**config.mk**
```make
export PLATFORM = asap7
export DESIGN_NAME = alu_issue_flat
export DESIGN_NICKNAME = d
export VERILOG_FILES = /design/src/rtl/kgp_pkg.sv /design/src/rtl/alu_issue_if.sv /design/src/rtl/imm_sext.sv /design/src/rtl/alu_issue.sv /design/src/flat_wrapper.sv
export SDC_FILE = /design/constraint.sdc
export NUM_CORES = 1
export LEC_CHECK = 0
export BUFFER_PORTS_ARGS = -buffer_cell BUFx2_ASAP7_75t_R
export CORE_ASPECT_RATIO = 0.7
export CORE_MARGIN = 1
export CORE_UTILIZATION = 45
export CORNER = TC
export CTS_CLUSTER_DIAMETER = 30
export DETAILED_ROUTE_END_ITERATION = 16
export PLACE_DENSITY = 0.73
export SYNTH_ARGS = -nofsm -noshare
export SYNTH_HDL_FRONTEND = slang
export SYNTH_SLANG_ARGS = --single-unit
export TNS_END_PERCENT = 5
```
**constraint.sdc**
```tcl
# times in ps, capacitances in fF
create_clock -name clk -period 570 [get_ports clk]
set_input_delay 57 -clock clk [delete_from_list [all_inputs] [get_ports clk]]
set_output_delay 57 -clock clk [all_outputs]
set_load 0.5 [all_outputs]
```
**src/rtl/kgp_pkg.sv**
```systemverilog
// kgp_pkg: shared definitions for the KGP-RISC issue path.
// Contents:
//   - default datapath/register-address widths
//   - opcode constants OP_RR / OP_RI
//   - instruction field bit positions
//   - issue FSM state encoding
//   - is_legal_op(): opcodes the ALU issue path accepts
package kgp_pkg;

    localparam int unsigned DATA_W_DEF  = 32;
    localparam int unsigned RADDR_W_DEF = 5;

    localparam logic [2:0] OP_RR = 3'd0;
    localparam logic [2:0] OP_RI = 3'd1;

    // Instruction field positions: [31:29] op, [28:25] fcode, [24:20] rd,
    // [19:15] rs, [14:10] rt, [14:0] imm15
    localparam int unsigned OPC_MSB = 31;
    localparam int unsigned OPC_LSB = 29;
    localparam int unsigned FC_MSB  = 28;
    localparam int unsigned FC_LSB  = 25;
    localparam int unsigned RD_MSB  = 24;
    localparam int unsigned RD_LSB  = 20;
    localparam int unsigned RS_MSB  = 19;
    localparam int unsigned RS_LSB  = 15;
    localparam int unsigned RT_MSB  = 14;
    localparam int unsigned RT_LSB  = 10;
    localparam int unsigned IMM_W   = 15;

    typedef enum logic [1:0] {
        StIdle,
        StRead,
        StExec,
        StWb
    } issue_state_e;

    function automatic logic is_legal_op(input logic [2:0] op);
        return (op == OP_RR) || (op == OP_RI);
    endfunction

endpackage

```
**src/rtl/alu_issue_if.sv**
```systemverilog
// alu_issue_if: bundles every non-clock signal of alu_issue.
//   instruction handshake : instr_valid, instr_ready, instr
//   register-file read    : rf_raddr_a/b (to RF), rf_rdata_a/b (from RF, 1-cycle latency)
//   ALU drive             : alu_inp1/2, alu_opcode, alu_fcode
//   ALU results           : alu_out, alu_ext_out, alu_carry/zero/sign/ovf
//   writeback             : wb_valid, wb_ready, wb_addr, wb_data, wb_ext
//   status                : flags_q, err_illegal, busy
// Modports: master = the issue block, slave = its environment.
interface alu_issue_if
    import kgp_pkg::*;
#(
    parameter int unsigned DATA_W  = DATA_W_DEF,
    parameter int unsigned RADDR_W = RADDR_W_DEF
);
    logic               instr_valid;
    logic               instr_ready;
    logic [31:0]        instr;
    logic [RADDR_W-1:0] rf_raddr_a;
    logic [RADDR_W-1:0] rf_raddr_b;
    logic [DATA_W-1:0]  rf_rdata_a;
    logic [DATA_W-1:0]  rf_rdata_b;
    logic [DATA_W-1:0]  alu_inp1;
    logic [DATA_W-1:0]  alu_inp2;
    logic [2:0]         alu_opcode;
    logic [3:0]         alu_fcode;
    logic [DATA_W-1:0]  alu_out;
    logic [DATA_W-1:0]  alu_ext_out;
    logic               alu_carry;
    logic               alu_zero;
    logic               alu_sign;
    logic               alu_ovf;
    logic               wb_valid;
    logic               wb_ready;
    logic [RADDR_W-1:0] wb_addr;
    logic [DATA_W-1:0]  wb_data;
    logic [DATA_W-1:0]  wb_ext;
    logic [3:0]         flags_q;
    logic               err_illegal;
    logic               busy;

    modport master (
        input  instr_valid, instr, rf_rdata_a, rf_rdata_b,
        input  alu_out, alu_ext_out, alu_carry, alu_zero, alu_sign, alu_ovf, wb_ready,
        output instr_ready, rf_raddr_a, rf_raddr_b, alu_inp1, alu_inp2, alu_opcode,
        output alu_fcode, wb_valid, wb_addr, wb_data, wb_ext, flags_q, err_illegal, busy
    );

    modport slave (
        output instr_valid, instr, rf_rdata_a, rf_rdata_b,
        output alu_out, alu_ext_out, alu_carry, alu_zero, alu_sign, alu_ovf, wb_ready,
        input  instr_ready, rf_raddr_a, rf_raddr_b, alu_inp1, alu_inp2, alu_opcode,
        input  alu_fcode, wb_valid, wb_addr, wb_data, wb_ext, flags_q, err_illegal, busy
    );

endinterface

```
**src/rtl/imm_sext.sv**
```systemverilog
// imm_sext: sign-extends an IN_W-bit immediate to OUT_W bits.
//   imm : immediate in
//   ext : sign-extended immediate out
module imm_sext #(
    parameter int unsigned IN_W  = 15,
    parameter int unsigned OUT_W = 32
) (
    input  logic [IN_W-1:0]  imm,
    output logic [OUT_W-1:0] ext
);

    assign ext = {{(OUT_W - IN_W){imm[IN_W-1]}}, imm};

endmodule

```
**src/rtl/alu_issue.sv**
```systemverilog
// alu_issue: operand-issue and result-capture sequencer for the KGP-RISC ALU.
// Accepts one instruction at a time (IDLE), reads rs/rt from the register file
// (READ), drives the external combinational ALU and captures its results (EXEC),
// then offers a writeback beat under valid/ready (WB).
// Ports:
//   clk : rising-edge clock
//   rst : asynchronous active-high reset
//   bus : alu_issue_if.master, all handshake / RF / ALU / writeback signals
module alu_issue
    import kgp_pkg::*;
#(
    parameter int unsigned DATA_W  = DATA_W_DEF,
    parameter int unsigned RADDR_W = RADDR_W_DEF
) (
    input logic         clk,
    input logic         rst,
    alu_issue_if.master bus
);

    issue_state_e       state_q;
    logic [31:0]        ir_q;
    logic               instr_ready_q;
    logic               busy_q;
    logic               err_q;
    logic [RADDR_W-1:0] raddr_a_q;
    logic [RADDR_W-1:0] raddr_b_q;
    logic               wb_valid_q;
    logic [RADDR_W-1:0] wb_addr_q;
    logic [DATA_W-1:0]  wb_data_q;
    logic [DATA_W-1:0]  wb_ext_q;
    logic [3:0]         flags_q;
    logic [DATA_W-1:0]  imm_ext;

    // rs is consumed straight from the incoming word at accept time
    logic unused_ir_rs;
    assign unused_ir_rs = ^ir_q[RS_MSB:RS_LSB];

    imm_sext #(
        .IN_W  (IMM_W),
        .OUT_W (DATA_W)
    ) u_imm_sext (
        .imm (ir_q[IMM_W-1:0]),
        .ext (imm_ext)
    );

    always_ff @(posedge clk or posedge rst) begin
        if (rst) begin
            state_q       <= StIdle;
            ir_q          <= '0;
            instr_ready_q <= 1'b0;
            busy_q        <= 1'b0;
            err_q         <= 1'b0;
            raddr_a_q     <= '0;
            raddr_b_q     <= '0;
            wb_valid_q    <= 1'b0;
            wb_addr_q     <= '0;
            wb_data_q     <= '0;
            wb_ext_q      <= '0;
            flags_q       <= '0;
        end else begin
            err_q <= 1'b0;
            case (state_q)
                StIdle: begin
                    // Also raises instr_ready on the first edge after reset
                    instr_ready_q <= 1'b1;
                    if (bus.instr_valid && instr_ready_q) begin
                        ir_q <= bus.instr;
                        if (is_legal_op(bus.instr[OPC_MSB:OPC_LSB])) begin
                            raddr_a_q     <= bus.instr[RS_MSB:RS_LSB];
                            raddr_b_q     <= bus.instr[RT_MSB:RT_LSB];
                            instr_ready_q <= 1'b0;
                            busy_q        <= 1'b1;
                            state_q       <= StRead;
                        end else begin
                            err_q <= 1'b1;
                        end
                    end
                end
                StRead: begin
                    state_q <= StExec;
                end
                StExec: begin
                    flags_q <= {bus.alu_carry, bus.alu_zero, bus.alu_sign, bus.alu_ovf};
                    if (ir_q[RD_MSB:RD_LSB] != '0) begin
                        wb_addr_q  <= ir_q[RD_MSB:RD_LSB];
                        wb_data_q  <= bus.alu_out;
                        wb_ext_q   <= bus.alu_ext_out;
                        wb_valid_q <= 1'b1;
                        state_q    <= StWb;
                    end else begin
                        // r0 is hardwired: drop the result, keep the flags
                        instr_ready_q <= 1'b1;
                        busy_q        <= 1'b0;
                        state_q       <= StIdle;
                    end
                end
                StWb: begin
                    if (bus.wb_ready) begin
                        wb_valid_q    <= 1'b0;
                        instr_ready_q <= 1'b1;
                        busy_q        <= 1'b0;
                        state_q       <= StIdle;
                    end
                end
                default: begin
                    state_q <= StIdle;
                end
            endcase
        end
    end

    // ALU operands are only driven during EXEC so the ALU sees zeros otherwise
    always_comb begin
        bus.alu_inp1   = '0;
        bus.alu_inp2   = '0;
        bus.alu_opcode = '0;
        bus.alu_fcode  = '0;
        if (state_q == StExec) begin
            bus.alu_inp1   = bus.rf_rdata_a;
            bus.alu_inp2   = (ir_q[OPC_MSB:OPC_LSB] == OP_RI) ? imm_ext : bus.rf_rdata_b;
            bus.alu_opcode = ir_q[OPC_MSB:OPC_LSB];
            bus.alu_fcode  = ir_q[FC_MSB:FC_LSB];
        end
    end

    assign bus.instr_ready = instr_ready_q;
    assign bus.busy        = busy_q;
    assign bus.err_illegal = err_q;
    assign bus.rf_raddr_a  = raddr_a_q;
    assign bus.rf_raddr_b  = raddr_b_q;
    assign bus.wb_valid    = wb_valid_q;
    assign bus.wb_addr     = wb_addr_q;
    assign bus.wb_data     = wb_data_q;
    assign bus.wb_ext      = wb_ext_q;
    assign bus.flags_q     = flags_q;

endmodule

```
**src/flat_wrapper.sv**
```systemverilog
// flat-port wrapper written by rule: the top's interface ports become plain ports
module alu_issue_flat import kgp_pkg::*;
#(
    parameter int unsigned DATA_W  = DATA_W_DEF,
    parameter int unsigned RADDR_W = RADDR_W_DEF
)
  (clk, rst, bus_instr_valid, bus_instr, bus_rf_rdata_a, bus_rf_rdata_b, bus_alu_out, bus_alu_ext_out, bus_alu_carry, bus_alu_zero, bus_alu_sign, bus_alu_ovf, bus_wb_ready, bus_instr_ready, bus_rf_raddr_a, bus_rf_raddr_b, bus_alu_inp1, bus_alu_inp2, bus_alu_opcode, bus_alu_fcode, bus_wb_valid, bus_wb_addr, bus_wb_data, bus_wb_ext, bus_flags_q, bus_err_illegal, bus_busy);
  alu_issue_if #(.DATA_W(DATA_W), .RADDR_W(RADDR_W)) bus_i ();
  input logic clk;
  input logic rst;
  input wire logic [$bits(bus_i.instr_valid)-1:0] bus_instr_valid;
  input wire logic [$bits(bus_i.instr)-1:0] bus_instr;
  input wire logic [$bits(bus_i.rf_rdata_a)-1:0] bus_rf_rdata_a;
  input wire logic [$bits(bus_i.rf_rdata_b)-1:0] bus_rf_rdata_b;
  input wire logic [$bits(bus_i.alu_out)-1:0] bus_alu_out;
  input wire logic [$bits(bus_i.alu_ext_out)-1:0] bus_alu_ext_out;
  input wire logic [$bits(bus_i.alu_carry)-1:0] bus_alu_carry;
  input wire logic [$bits(bus_i.alu_zero)-1:0] bus_alu_zero;
  input wire logic [$bits(bus_i.alu_sign)-1:0] bus_alu_sign;
  input wire logic [$bits(bus_i.alu_ovf)-1:0] bus_alu_ovf;
  input wire logic [$bits(bus_i.wb_ready)-1:0] bus_wb_ready;
  output wire logic [$bits(bus_i.instr_ready)-1:0] bus_instr_ready;
  output wire logic [$bits(bus_i.rf_raddr_a)-1:0] bus_rf_raddr_a;
  output wire logic [$bits(bus_i.rf_raddr_b)-1:0] bus_rf_raddr_b;
  output wire logic [$bits(bus_i.alu_inp1)-1:0] bus_alu_inp1;
  output wire logic [$bits(bus_i.alu_inp2)-1:0] bus_alu_inp2;
  output wire logic [$bits(bus_i.alu_opcode)-1:0] bus_alu_opcode;
  output wire logic [$bits(bus_i.alu_fcode)-1:0] bus_alu_fcode;
  output wire logic [$bits(bus_i.wb_valid)-1:0] bus_wb_valid;
  output wire logic [$bits(bus_i.wb_addr)-1:0] bus_wb_addr;
  output wire logic [$bits(bus_i.wb_data)-1:0] bus_wb_data;
  output wire logic [$bits(bus_i.wb_ext)-1:0] bus_wb_ext;
  output wire logic [$bits(bus_i.flags_q)-1:0] bus_flags_q;
  output wire logic [$bits(bus_i.err_illegal)-1:0] bus_err_illegal;
  output wire logic [$bits(bus_i.busy)-1:0] bus_busy;
  assign bus_i.instr_valid = bus_instr_valid;
  assign bus_i.instr = bus_instr;
  assign bus_i.rf_rdata_a = bus_rf_rdata_a;
  assign bus_i.rf_rdata_b = bus_rf_rdata_b;
  assign bus_i.alu_out = bus_alu_out;
  assign bus_i.alu_ext_out = bus_alu_ext_out;
  assign bus_i.alu_carry = bus_alu_carry;
  assign bus_i.alu_zero = bus_alu_zero;
  assign bus_i.alu_sign = bus_alu_sign;
  assign bus_i.alu_ovf = bus_alu_ovf;
  assign bus_i.wb_ready = bus_wb_ready;
  assign bus_instr_ready = bus_i.instr_ready;
  assign bus_rf_raddr_a = bus_i.rf_raddr_a;
  assign bus_rf_raddr_b = bus_i.rf_raddr_b;
  assign bus_alu_inp1 = bus_i.alu_inp1;
  assign bus_alu_inp2 = bus_i.alu_inp2;
  assign bus_alu_opcode = bus_i.alu_opcode;
  assign bus_alu_fcode = bus_i.alu_fcode;
  assign bus_wb_valid = bus_i.wb_valid;
  assign bus_wb_addr = bus_i.wb_addr;
  assign bus_wb_data = bus_i.wb_data;
  assign bus_wb_ext = bus_i.wb_ext;
  assign bus_flags_q = bus_i.flags_q;
  assign bus_err_illegal = bus_i.err_illegal;
  assign bus_busy = bus_i.busy;
  alu_issue #(.DATA_W(DATA_W), .RADDR_W(RADDR_W)) u_core (.clk(clk), .rst(rst), .bus(bus_i));
endmodule
```
Word-level counts from Yosys, hierarchy flattened
Index checks and enable logic that the tools add are counted.

Eq/ne operators: 10. Muxes and demuxes: 24. Reductions and logical operators: 14.

Operator list (count): 2-to-1 mux 32 bit (3); AND reduction 3 bit (4); 2-to-1 mux 1 bit (11); 2-to-1 mux 2 bit (4); one-hot mux 2 bit (4 select lines) (1); == test 3 x 1 -> 1 bit (second input constant) (2); != test 2 x 1 -> 1 bit (second input constant) (3); one-hot mux 1 bit (3 select lines) (2); AND reduction 5 bit (1); nonzero test 5 bit (1); == test 2 bit (second input constant) (2); 2-to-1 mux 4 bit (1); != test 2 bit (second input constant) (2); AND reduction 2 bit (2); zero test 3 bit (1); 2-to-1 mux 3 bit (1); nonzero test 3 bit (1); == test 2 x 1 -> 1 bit (second input constant) (1); zero test 2 bit (1); one-hot mux 1 bit (2 select lines) (1); nonzero test 2 bit (1); logical AND 1 bit (1); logical OR 1 bit (1).

Output and inout port bits: 158. Input bits: 168. Word-level logic and storage cells: 60. Register bits after elaboration: 121.

Logic depth before layout (Yosys ltp)
Gate-level depths: netlist of run 1.

Depth in word-level cells: 5. Gate-level depth with buffers: 6. Depth with buffers taken out: 3.

By module
A second synthesis of run 1 with hierarchy kept.

Cell total of the unflattened synthesis: 725. Area, all modules: 100.442 um^2.

Modules (own cells, without submodules): alu_issue (seq. area each 43.973 um^2, area an instance 98.109 um^2, instances 1, cells each 693); imm_sext (seq. area each 0.000 um^2, area an instance 2.333 um^2, instances 1, cells each 32).

Least setup slack after synthesis of run 1
OpenSTA, ideal clock, no wires.

Path type: reg-to-output. Start: register u_core.ir_q[30]. End: output port bus_alu_inp2[10]. Data required time: 513.0 ps. Stages on the path, launching flop included: 5. Path slack: 298.7 ps. Path buffers: 1. Arrival: 214.3 ps. Cell sequence: DFFASRHQNx1 -> INVx1 -> BUFx2 -> OA31x2 -> OA21x2.

Word-level cells in the longest chain between the ends: 3.

Ends and longest elaborated chain: from (decl) (line alu_issue.sv:21) `logic [31:0] ir_q;`; from (signal assigned) (line alu_issue.sv:67) `ir_q <= bus.instr;`; == test 3 x 1 -> 1 bit (line alu_issue.sv:120) `bus.alu_inp2 = (ir_q[OPC_MSB:OPC_LSB] == OP_RI) ? imm_ext : bus.rf_rdata_b;`; 2-to-1 mux 32 bit (line alu_issue.sv:120); 2-to-1 mux 32 bit (line alu_issue.sv:118) `if (state_q == StExec) begin`; to (decl) (line flat_wrapper.sv:26) `output wire logic [$bits(bus_i.alu_inp2)-1:0] bus_alu_inp2;`.

No other way between the ends.

Worst setup path in the final report of run 1
Start: register u_core.ir_q[30]. End: output port bus_alu_inp2[9].

Same word-level chain as after synthesis.

==> results of run 1 <==
[layout by cell type, fill, tap and decap left out, drive strengths merged]
cell	n
BUF	357
OR3	5
AND2	3
NOR3	1
OA211	1
AOI221	2
AND3	41
AND4	15
DFFASRHQN	116
OA22	1
OA21	141
OR4	96
NOR2	2
OR5	10
NAND2	1
AO21	1
OA31	31
INV	130
OAI21	2
OR2	2
AND5	1
TIEHI	116
AOI21	1
[cell families (layout without fill, tap and decap cells)]
family | Yosys count | count (layout) | synth area share
compound gates | 180 | 180 | 0.235
buf+inv | 191 | 487 | 0.113
other cells | 1 | 116 | 0.000461
flops | 116 | 116 | 0.464
simple gates | 177 | 177 | 0.188
[worst max-delay path, stage by stage, from the launching register on]
cell	delay (ps)
DFFASRHQNx1	104
INVx2	102
OR4x1	57
OA211x2	36
BUFx2	21
[metal layers]
metal / vias up / GRT usage / routed length [microns]
M7: - / 0 / 0
M6: 0 / 0 / 0
M5: 2 / 0.0501 / 190
M4: 216 / 0.0677 / 400
M3: 694 / 0.194 / 1080
M2: 4374 / 0.248 / 897
M1: 3013 / - / -
[sequential cells by signal, summed over array words and instances, names as in the netlist]
| name | count |
|---|---|
| u_core.ir_q | 27 |
| u_core.bus.wb_ext | 32 |
| u_core.bus.wb_valid | 1 |
| u_core.bus.err_illegal | 1 |
| u_core.bus.wb_data | 32 |
| u_core.bus.instr_ready | 1 |
| u_core.state_q | 2 |
| u_core.bus.rf_raddr_a | 5 |
| u_core.bus.flags_q | 4 |
| u_core.bus.wb_addr | 5 |
| u_core.bus.rf_raddr_b | 5 |
| u_core.bus.busy | 1 |
[power breakdown]
part           switching [mW]  leakage [nW]  internal [mW]
Clock                   0.113          7.36          0.156
Combinational           0.395          60.5          0.413
Sequential             0.0499          21.6          0.431
Total                   0.558          89.5           1.00
[final cells by class]
class                   count  area (sq um)
clock buffers              20          3.98
clock inverters            12          1.15
fillers                  1135          78.4
inverters                 118          5.22
multi-input cells         357          40.1
flip-flops and latches    116          44.0
well taps                  88          2.57
tie cells                 116          5.07
repair buffers            337          24.8
[per-stage QoR]
step                      cells  cell area (sq um)   util  hold slack [ps]
after CTS                  1164                127  0.618             8.21
after detailed placement   1131                122  0.593             58.4
after floorplan             780               99.8      -             54.8
after global placement     1131                122  0.593             57.2
after global routing       1164                127  0.618             5.09
final                      1164                127  0.618             5.82
[worst paths after layout]
| path | slack, ps | endpoint | from | cells after the start |
|---|---|---|---|---|
| min in group clk | 10 | u_core.bus.wb_valid | bus_wb_ready | 3 |
| worst min-delay path | 6 | u_core.bus.rf_raddr_a[2] | rst | 2 |
| worst max-delay path | 97 | bus_alu_inp2[9] | u_core.ir_q[30] | 4 |
| worst min register to register | 57 | u_core.bus.wb_addr[3] | u_core.bus.wb_addr[3] | 1 |
| max in group asynchronous | 422 | u_core.bus.wb_ext[27] | rst | 3 |
| worst max register to register | 185 | u_core.bus.wb_ext[19] | u_core.state_q[1] | 4 |
[timing repair]
action / 4_1_cts / 5_1_grt
hold buffers: 1 / 0
setup buffers: 0 / 0
gates resized for setup: 0 / 0
endpoints found under the hold margin: 1 / 0
==> results.json, run 1 <==
{
  "outcome": "complete, no violations",
  "grt.total_usage": 0.112,
  "finalSetupViolCount": 0,
  "start_util": 0.462,
  "synthTopCellsByCount": "141 x OA21x2, 117 x INVx1, 116 x DFFASRHQNx1",
  "routed_via_density": 7.13,
  "crit_arrival_ps": 416,
  "pwr_density_cell_nw_per_um2": 12300,
  "fmax_mhz": 2120,
  "die-height_microns": 14.1,
  "antenna_cells": 0,
  "clk_pin_slew_ps": 15,
  "synth.cell_area_sq_um": 94.8,
  "syn_to_final_growth_pct": 33.8,
  "rows": 44,
  "crit_type": "reg -> out",
  "grt_pass1_wl_microns": 3910,
  "hpwl_microns": 1850,
  "grt_pass1_vias": 7709,
  "fin_crit_sh": 0.829,
  "cts_buffers": 17,
  "worst_clock_skew_ps": 4.45,
  "slew_headroom": 0.242,
  "synth_most_common_cell": "OA21x2",
  "drtPass1Iterations": 4,
  "clk_latency_ps": 82,
  "io_buffers": 325,
  "drive_gt1_frac": 0.515,
  "pre_cts_slack_ps": 186,
  "synth_seq_cells": 116,
  "final.setup.tns_ps": 0,
  "cap_viol_max_count": 0,
  "vdd_drop_max_v": 0.00321,
  "cts_max_path_buffers": 2,
  "die_w_microns": 19.3,
  "hold_class": "in -> async",
  "critPathRequiredTime_ps": 513,
  "root_buffer": "BUFx4",
  "antenna_left": 0,
  "core-area_sq_um": 205,
  "crit_fanout": 34,
  "place.gp.congestion": 0.593,
  "total_power_mw": 1.56,
  "synthCells": 665,
  "dieArea_sq_um": 274,
  "drtIter0Drc": 240,
  "clock-sinks": 116,
  "rsz0062_at_grt": "no",
  "avgRoutedWirePerCell_microns": 2.21,
  "cts_tree": "done",
  "ys_types": 28,
  "final_nets": 1231,
  "critPathLaunchType": "register",
  "synthArstFlopShare": 1.00,
  "synth_flop_cell": "DFFASRHQNx1",
  "drc_errors": 0,
  "tightest_slew_ps": 243,
  "ios": 326,
  "gr-total-overflow": 0,
  "finalHoldViolCount": 0,
  "yosys-top-cells-area": "DFFASRHQNx1 46%, OA21x2 15%, OR4x1 10%",
  "syn_avg_cell_area_sq_um": 0.143,
  "synth_top_area_frac": 0.464,
  "period_minus_slack_ps": 473,
  "ys_warn_count": 1,
  "htree_num_levels": 4,
  "p_leak_nw": 89.5,
  "drt_wl_total_microns": 2570,
  "routed-via-count": 8299,
  "synth_top_area_cell": "DFFASRHQNx1",
  "drv_slew": 0,
  "fin_ws_ps": 97.5,
  "worstSetupEndpointType": "primary output",
  "grt_max_degree": 79,
  "ys_seq_area_frac": 0.464
}
No activity file was read; power rests on OpenSTA's default activity.
==> inputs of run 2 (changes only) <==
==> constraint.sdc (replaced) <==
# times in ps, capacitances in fF
create_clock -name clk -period 470 [get_ports clk]
set_input_delay 47 -clock clk [delete_from_list [all_inputs] [get_ports clk]]
set_output_delay 47 -clock clk [all_outputs]
set_load 0.5 [all_outputs]
==> results.json, run 2 (same netlist as run 1, synthesis figures left out) <==
{
  "hpwl_microns": 1890,
  "pwr_density_cell_nw_per_um2": 14700,
  "hold_class": "in -> async",
  "rows": 44,
  "io_buffers": 325,
  "final_cells": 1167,
  "finalSetupViolCount": 0,
  "avgRoutedWirePerCell_microns": 2.18,
  "wl_m2_microns": 911,
  "clock-sinks": 116,
  "grt_pass1_vias": 7627,
  "clk_pin_slew_ps": 15,
  "period_minus_slack_ps": 427,
  "critPathLaunchType": "register",
  "rsz0062_at_grt": "no",
  "drv_slew": 0,
  "slew_headroom": 0.261,
  "pre_cts_slack_ps": 139,
  "r2r_setup_slack_ps": 145,
  "fmax_mhz": 2340,
  "routed_via_density": 7.05,
  "drtPass1Iterations": 4,
  "drt_wl_total_microns": 2550,
  "tightest_slew_ps": 237,
  "worst_clock_skew_ps": 4.28,
  "dieArea_sq_um": 274,
  "worstSetupEndpointType": "primary output",
  "grt_pass1_wl_microns": 3890,
  "syn_to_final_growth_pct": 33.9,
  "r2r_start": "u_core.ir_q[23]",
  "fin_ws_ps": 43.0,
  "crit_fanout": 34,
  "start_util": 0.462,
  "die-height_microns": 14.1,
  "cts_max_path_buffers": 2,
  "wl_m3_microns": 1060,
  "final_nets": 1235,
  "p_leak_nw": 89.2,
  "final.setup.tns_ps": 0,
  "core-area_sq_um": 205,
  "routed-via-count": 8228,
  "drtIter0Drc": 281,
  "dp_cells": 1134,
  "antenna_cells": 0,
  "critPathRequiredTime_ps": 423,
  "root_buffer": "BUFx4",
  "r2r_cells": 4,
  "htree_num_levels": 4,
  "design_area_sq_um": 127,
  "place.gp.congestion": 0.600,
  "ios": 326,
  "antenna_left": 0,
  "clk_latency_ps": 82,
  "cts_buffers": 17,
  "finalHoldViolCount": 4,
  "drive_gt1_frac": 0.516,
  "violations": "negative hold slack",
  "m4_length_microns": 386,
  "fin_crit_sh": 0.909,
  "outcome": "finished, violations left",
  "total_power_mw": 1.87,
  "timing.hold.ws_ps": -3.16,
  "grt.total_usage": 0.112,
  "gr-total-overflow": 0,
  "crit_type": "reg -> out",
  "cts_tree": "done",
  "layout.cells.most_common": "BUFx2",
  "cap_viol_max_count": 0,
  "placed_cell_area_sq_um": 122,
  "die_w_microns": 19.3,
  "crit_start": "u_core.ir_q[31]",
  "drc_errors": 0,
  "final_cell_mix": "327 x BUFx2, 141 x OA21x2, 116 x DFFASRHQNx1, 116 x TIEHIx1, 115 x INVx1",
  "crit_arrival_ps": 380,
  "vdd_drop_max_v": 0.00406,
  "grt_max_degree": 76
}
[run 2: changes by cell type in the layout (fill, tap and decap cells not counted)]
cell	change
BUFx10	-3
BUFx2	+1
BUFx3	+2
BUFx6f	+1
CKINVDCx5p33	+1
INVx4	+3
INVx6	-2
[run 2: timing repair]
item / CTS / global route
hold buffers: 2 / 0
gates resized for setup: 0 / 0
setup buffers: 0 / 0
hold endpoints to repair: 2 / 0
[run 2: through the flow]
stage / hold slack (ps) / util
final: -3.16 / 0.619
after global routing: 1.07 / 0.619
after CTS: 4.49 / 0.619
after detailed placement: 57.2 / 0.594
after global placement: 56.8 / 0.594
after floorplan: 47.9 / -
[run 2: metal layers]
metal,GRT usage,part of all wire,vias up
M7,0,0,-
M6,0,0,0
M5,0.0493,0.073,0
M4,0.0677,0.15,210
M3,0.191,0.42,669
M2,0.251,0.36,4330
M1,-,-,3019
[run 2: worst paths after layout]
path                                     endpoint
setup / recovery                 bus_alu_inp2[25]
hold / removal              u_core.bus.wb_ext[19]
setup reg to reg            u_core.bus.wb_ext[14]
hold reg to reg             u_core.bus.wb_addr[3]
max in group asynchronous  u_core.bus.err_illegal
min in group clk            u_core.bus.flags_q[2]
[run 2: area by class of cell]
class                      count  area, sq um
timing repair buffer         341         25.2
fill                        1149         78.3
clock inverter                14         1.50
tap                           88         2.57
tie                          116         5.07
multi-input combinational    357         40.1
inverter                     118         5.22
sequential                   116         44.0
clock buffer                  17         3.37
[run 2: where the power goes]
group          switching (mW)  internal (mW)
Clock                   0.138          0.164
Combinational           0.477          0.505
Sequential             0.0616          0.523
[run 2: critical path, stage by stage (launching register included)]
cell         delay [ps]
DFFASRHQNx1         102
INVx1                21
BUFx3                54
OA31x2               57
OA21x2               21
BUFx2                18
==> inputs of run 3 (changes only) <==
--- a/config.mk
+++ b/config.mk
@@ -12,6 +12,7 @@
 export CORNER = TC
 export CTS_CLUSTER_DIAMETER = 30
 export DETAILED_ROUTE_END_ITERATION = 16
+export GPL_TIMING_DRIVEN = 0
 export PLACE_DENSITY = 0.73
 export SYNTH_ARGS = -nofsm -noshare
 export SYNTH_HDL_FRONTEND = slang
==> results.json, run 3 (same netlist as run 1, synthesis figures left out) <==
{
  "p_comb_frac": 0.543,
  "fin_crit_sh": 0.824,
  "final_cell_mix": "394 x BUFx2, 141 x OA21x2, 116 x INVx1, 116 x DFFASRHQNx1, 116 x TIEHIx1",
  "die_w_microns": 19.3,
  "r2r_start": "u_core.ir_q[23]",
  "intPower_mw": 1.26,
  "drtPass1Iterations": 4,
  "r2r_setup_slack_ps": 201,
  "final_nets": 1297,
  "worst_clock_skew_ps": 5.21,
  "clkPwrFrac": 0.164,
  "rsz0062_at_grt": "no",
  "drtIter0Drc": 260,
  "rows": 44,
  "gr-total-overflow": 0,
  "hpwl_microns": 2150,
  "p_sw_mw": 0.694,
  "crit_type": "reg -> out",
  "finalSetupViolCount": 0,
  "critPathLaunchType": "register",
  "path_buf_inv": 3,
  "avgRoutedWirePerCell_microns": 2.21,
  "layout.cells.most_common": "BUFx2",
  "htree_num_levels": 4,
  "grt_pass1_vias": 8000,
  "tightest_slew_ps": 101,
  "routed_via_density": 7.01,
  "cts_buffers": 17,
  "p_sw_frac": 0.356,
  "clk_latency_ps": 84,
  "worstSetupEndpointType": "primary output",
  "cts_tree": "done",
  "drt_wl_total_microns": 2720,
  "period_minus_slack_ps": 387,
  "critPathTopFamily": "buffers and inverters",
  "syn_to_final_growth_pct": 39.5,
  "ios": 326,
  "fin_ws_ps": 82.5,
  "p_leak_nw": 96.0,
  "drive_gt1_frac": 0.542,
  "root_buffer": "BUFx4",
  "grt_pass1_wl_microns": 4110,
  "seq_power_share": 0.293,
  "crit_start": "u_core.ir_q[30]",
  "critPathMostFrequentCell": "BUFx2",
  "finalHoldViolCount": 0,
  "drc_errors": 0,
  "hold_class": "in -> async",
  "crit_arrival_ps": 340,
  "antenna_cells": 0,
  "core-area_sq_um": 205,
  "outcome": "complete, no violations",
  "critPathMaxStageDelay_ps": 80,
  "path_cells": "INVx1, BUFx2, OA31x2, OA21x2, BUFx2",
  "pwr_density_cell_nw_per_um2": 14800,
  "clk_pin_slew_ps": 16,
  "r2r_cells": 5,
  "io_buffers": 325,
  "drv_slew": 0,
  "r2r_end": "u_core.bus.wb_ext[30]",
  "start_util": 0.462,
  "grt.total_usage": 0.120,
  "critPathSlowestCell": "DFFASRHQNx1",
  "grt_max_degree": 46,
  "vdd_drop_max_v": 0.00386,
  "die-height_microns": 14.1,
  "crit_cells": 5,
  "final.setup.tns_ps": 0,
  "clock-sinks": 116,
  "antenna_left": 0,
  "place.gp.congestion": 0.599,
  "fmax_mhz": 2580,
  "cts_max_path_buffers": 2,
  "cap_viol_max_count": 0,
  "nFillCells": 1204,
  "slew_headroom": 0.683,
  "critPathRequiredTime_ps": 423,
  "crit_fanout": 10,
  "routed-via-count": 8628,
  "pre_cts_slack_ps": 174,
  "endpoint": "bus_alu_inp2[18]",
  "dieArea_sq_um": 274
}
==> run 3: area by class of cell <==
class / count / area (sq um) / share of cell area
sequential: 116 / 44.0 / 0.333
clock buffer: 21 / 4.10 / 0.0310
inverter: 118 / 5.21 / 0.0394
timing repair buffer: 330 / 24.8 / 0.187
tie: 116 / 5.07 / 0.0384
buffer: 73 / 5.51 / 0.0417
multi-input combinational: 357 / 40.1 / 0.303
clock inverter: 11 / 0.904 / 0.00684
tap: 88 / 2.57 / 0.0194
==> run 3: worst min-delay path by stage <==
stage,to,slack [ps],cells after the start
finish,u_core.bus.rf_raddr_a[2],3,3
global route,u_core.bus.rf_raddr_a[2],2,3
CTS,u_core.bus.wb_ext[14],2,3
detailed placement,u_core.bus.wb_addr[3],57,1
global placement,u_core.bus.wb_addr[3],57,1
floorplan,u_core.bus.wb_valid,48,1
==> run 3: stage by stage <==
step	hold slack (ps)	instances	instance area, sq um	utilization	power [mW]
floorplan	47.9	780	99.8	-	1.31
global placement	56.6	1193	126	0.614	1.63
detailed placement	57.3	1195	127	0.619	1.64
CTS	2.20	1230	132	0.644	1.96
global route	1.65	1230	132	0.644	2.03
finish	2.52	1230	132	0.644	1.95
==> run 3: what timing repair did <==
item | 4_1_cts | 5_1_grt
hold endpoints to repair | 35 | 0
hold buffers | 3 | 0
resized for setup | 0 | 0
setup buffers | 0 | 0
==> run 3: tightest hold or removal path, cell delays in order <==
cell,delay [ps]
BUFx2,15
BUFx2,19
INVx3,40
==> run 3: power groups by stage <==
stage	Sequential, mW	Clock, mW	Combinational, mW
floorplan	0.573	0	0.738
global placement	0.578	0	1.05
detailed placement	0.578	0	1.06
CTS	0.572	0.322	1.06
global route	0.578	0.332	1.12
finish	0.571	0.320	1.06
==> run 3: layer usage <==
layer  GRT usage  wire length (microns)
M7             0                      0
M3         0.199                   1080
M2         0.277                    966
M5        0.0550                    215
M6             0                      0
M4        0.0710                    451
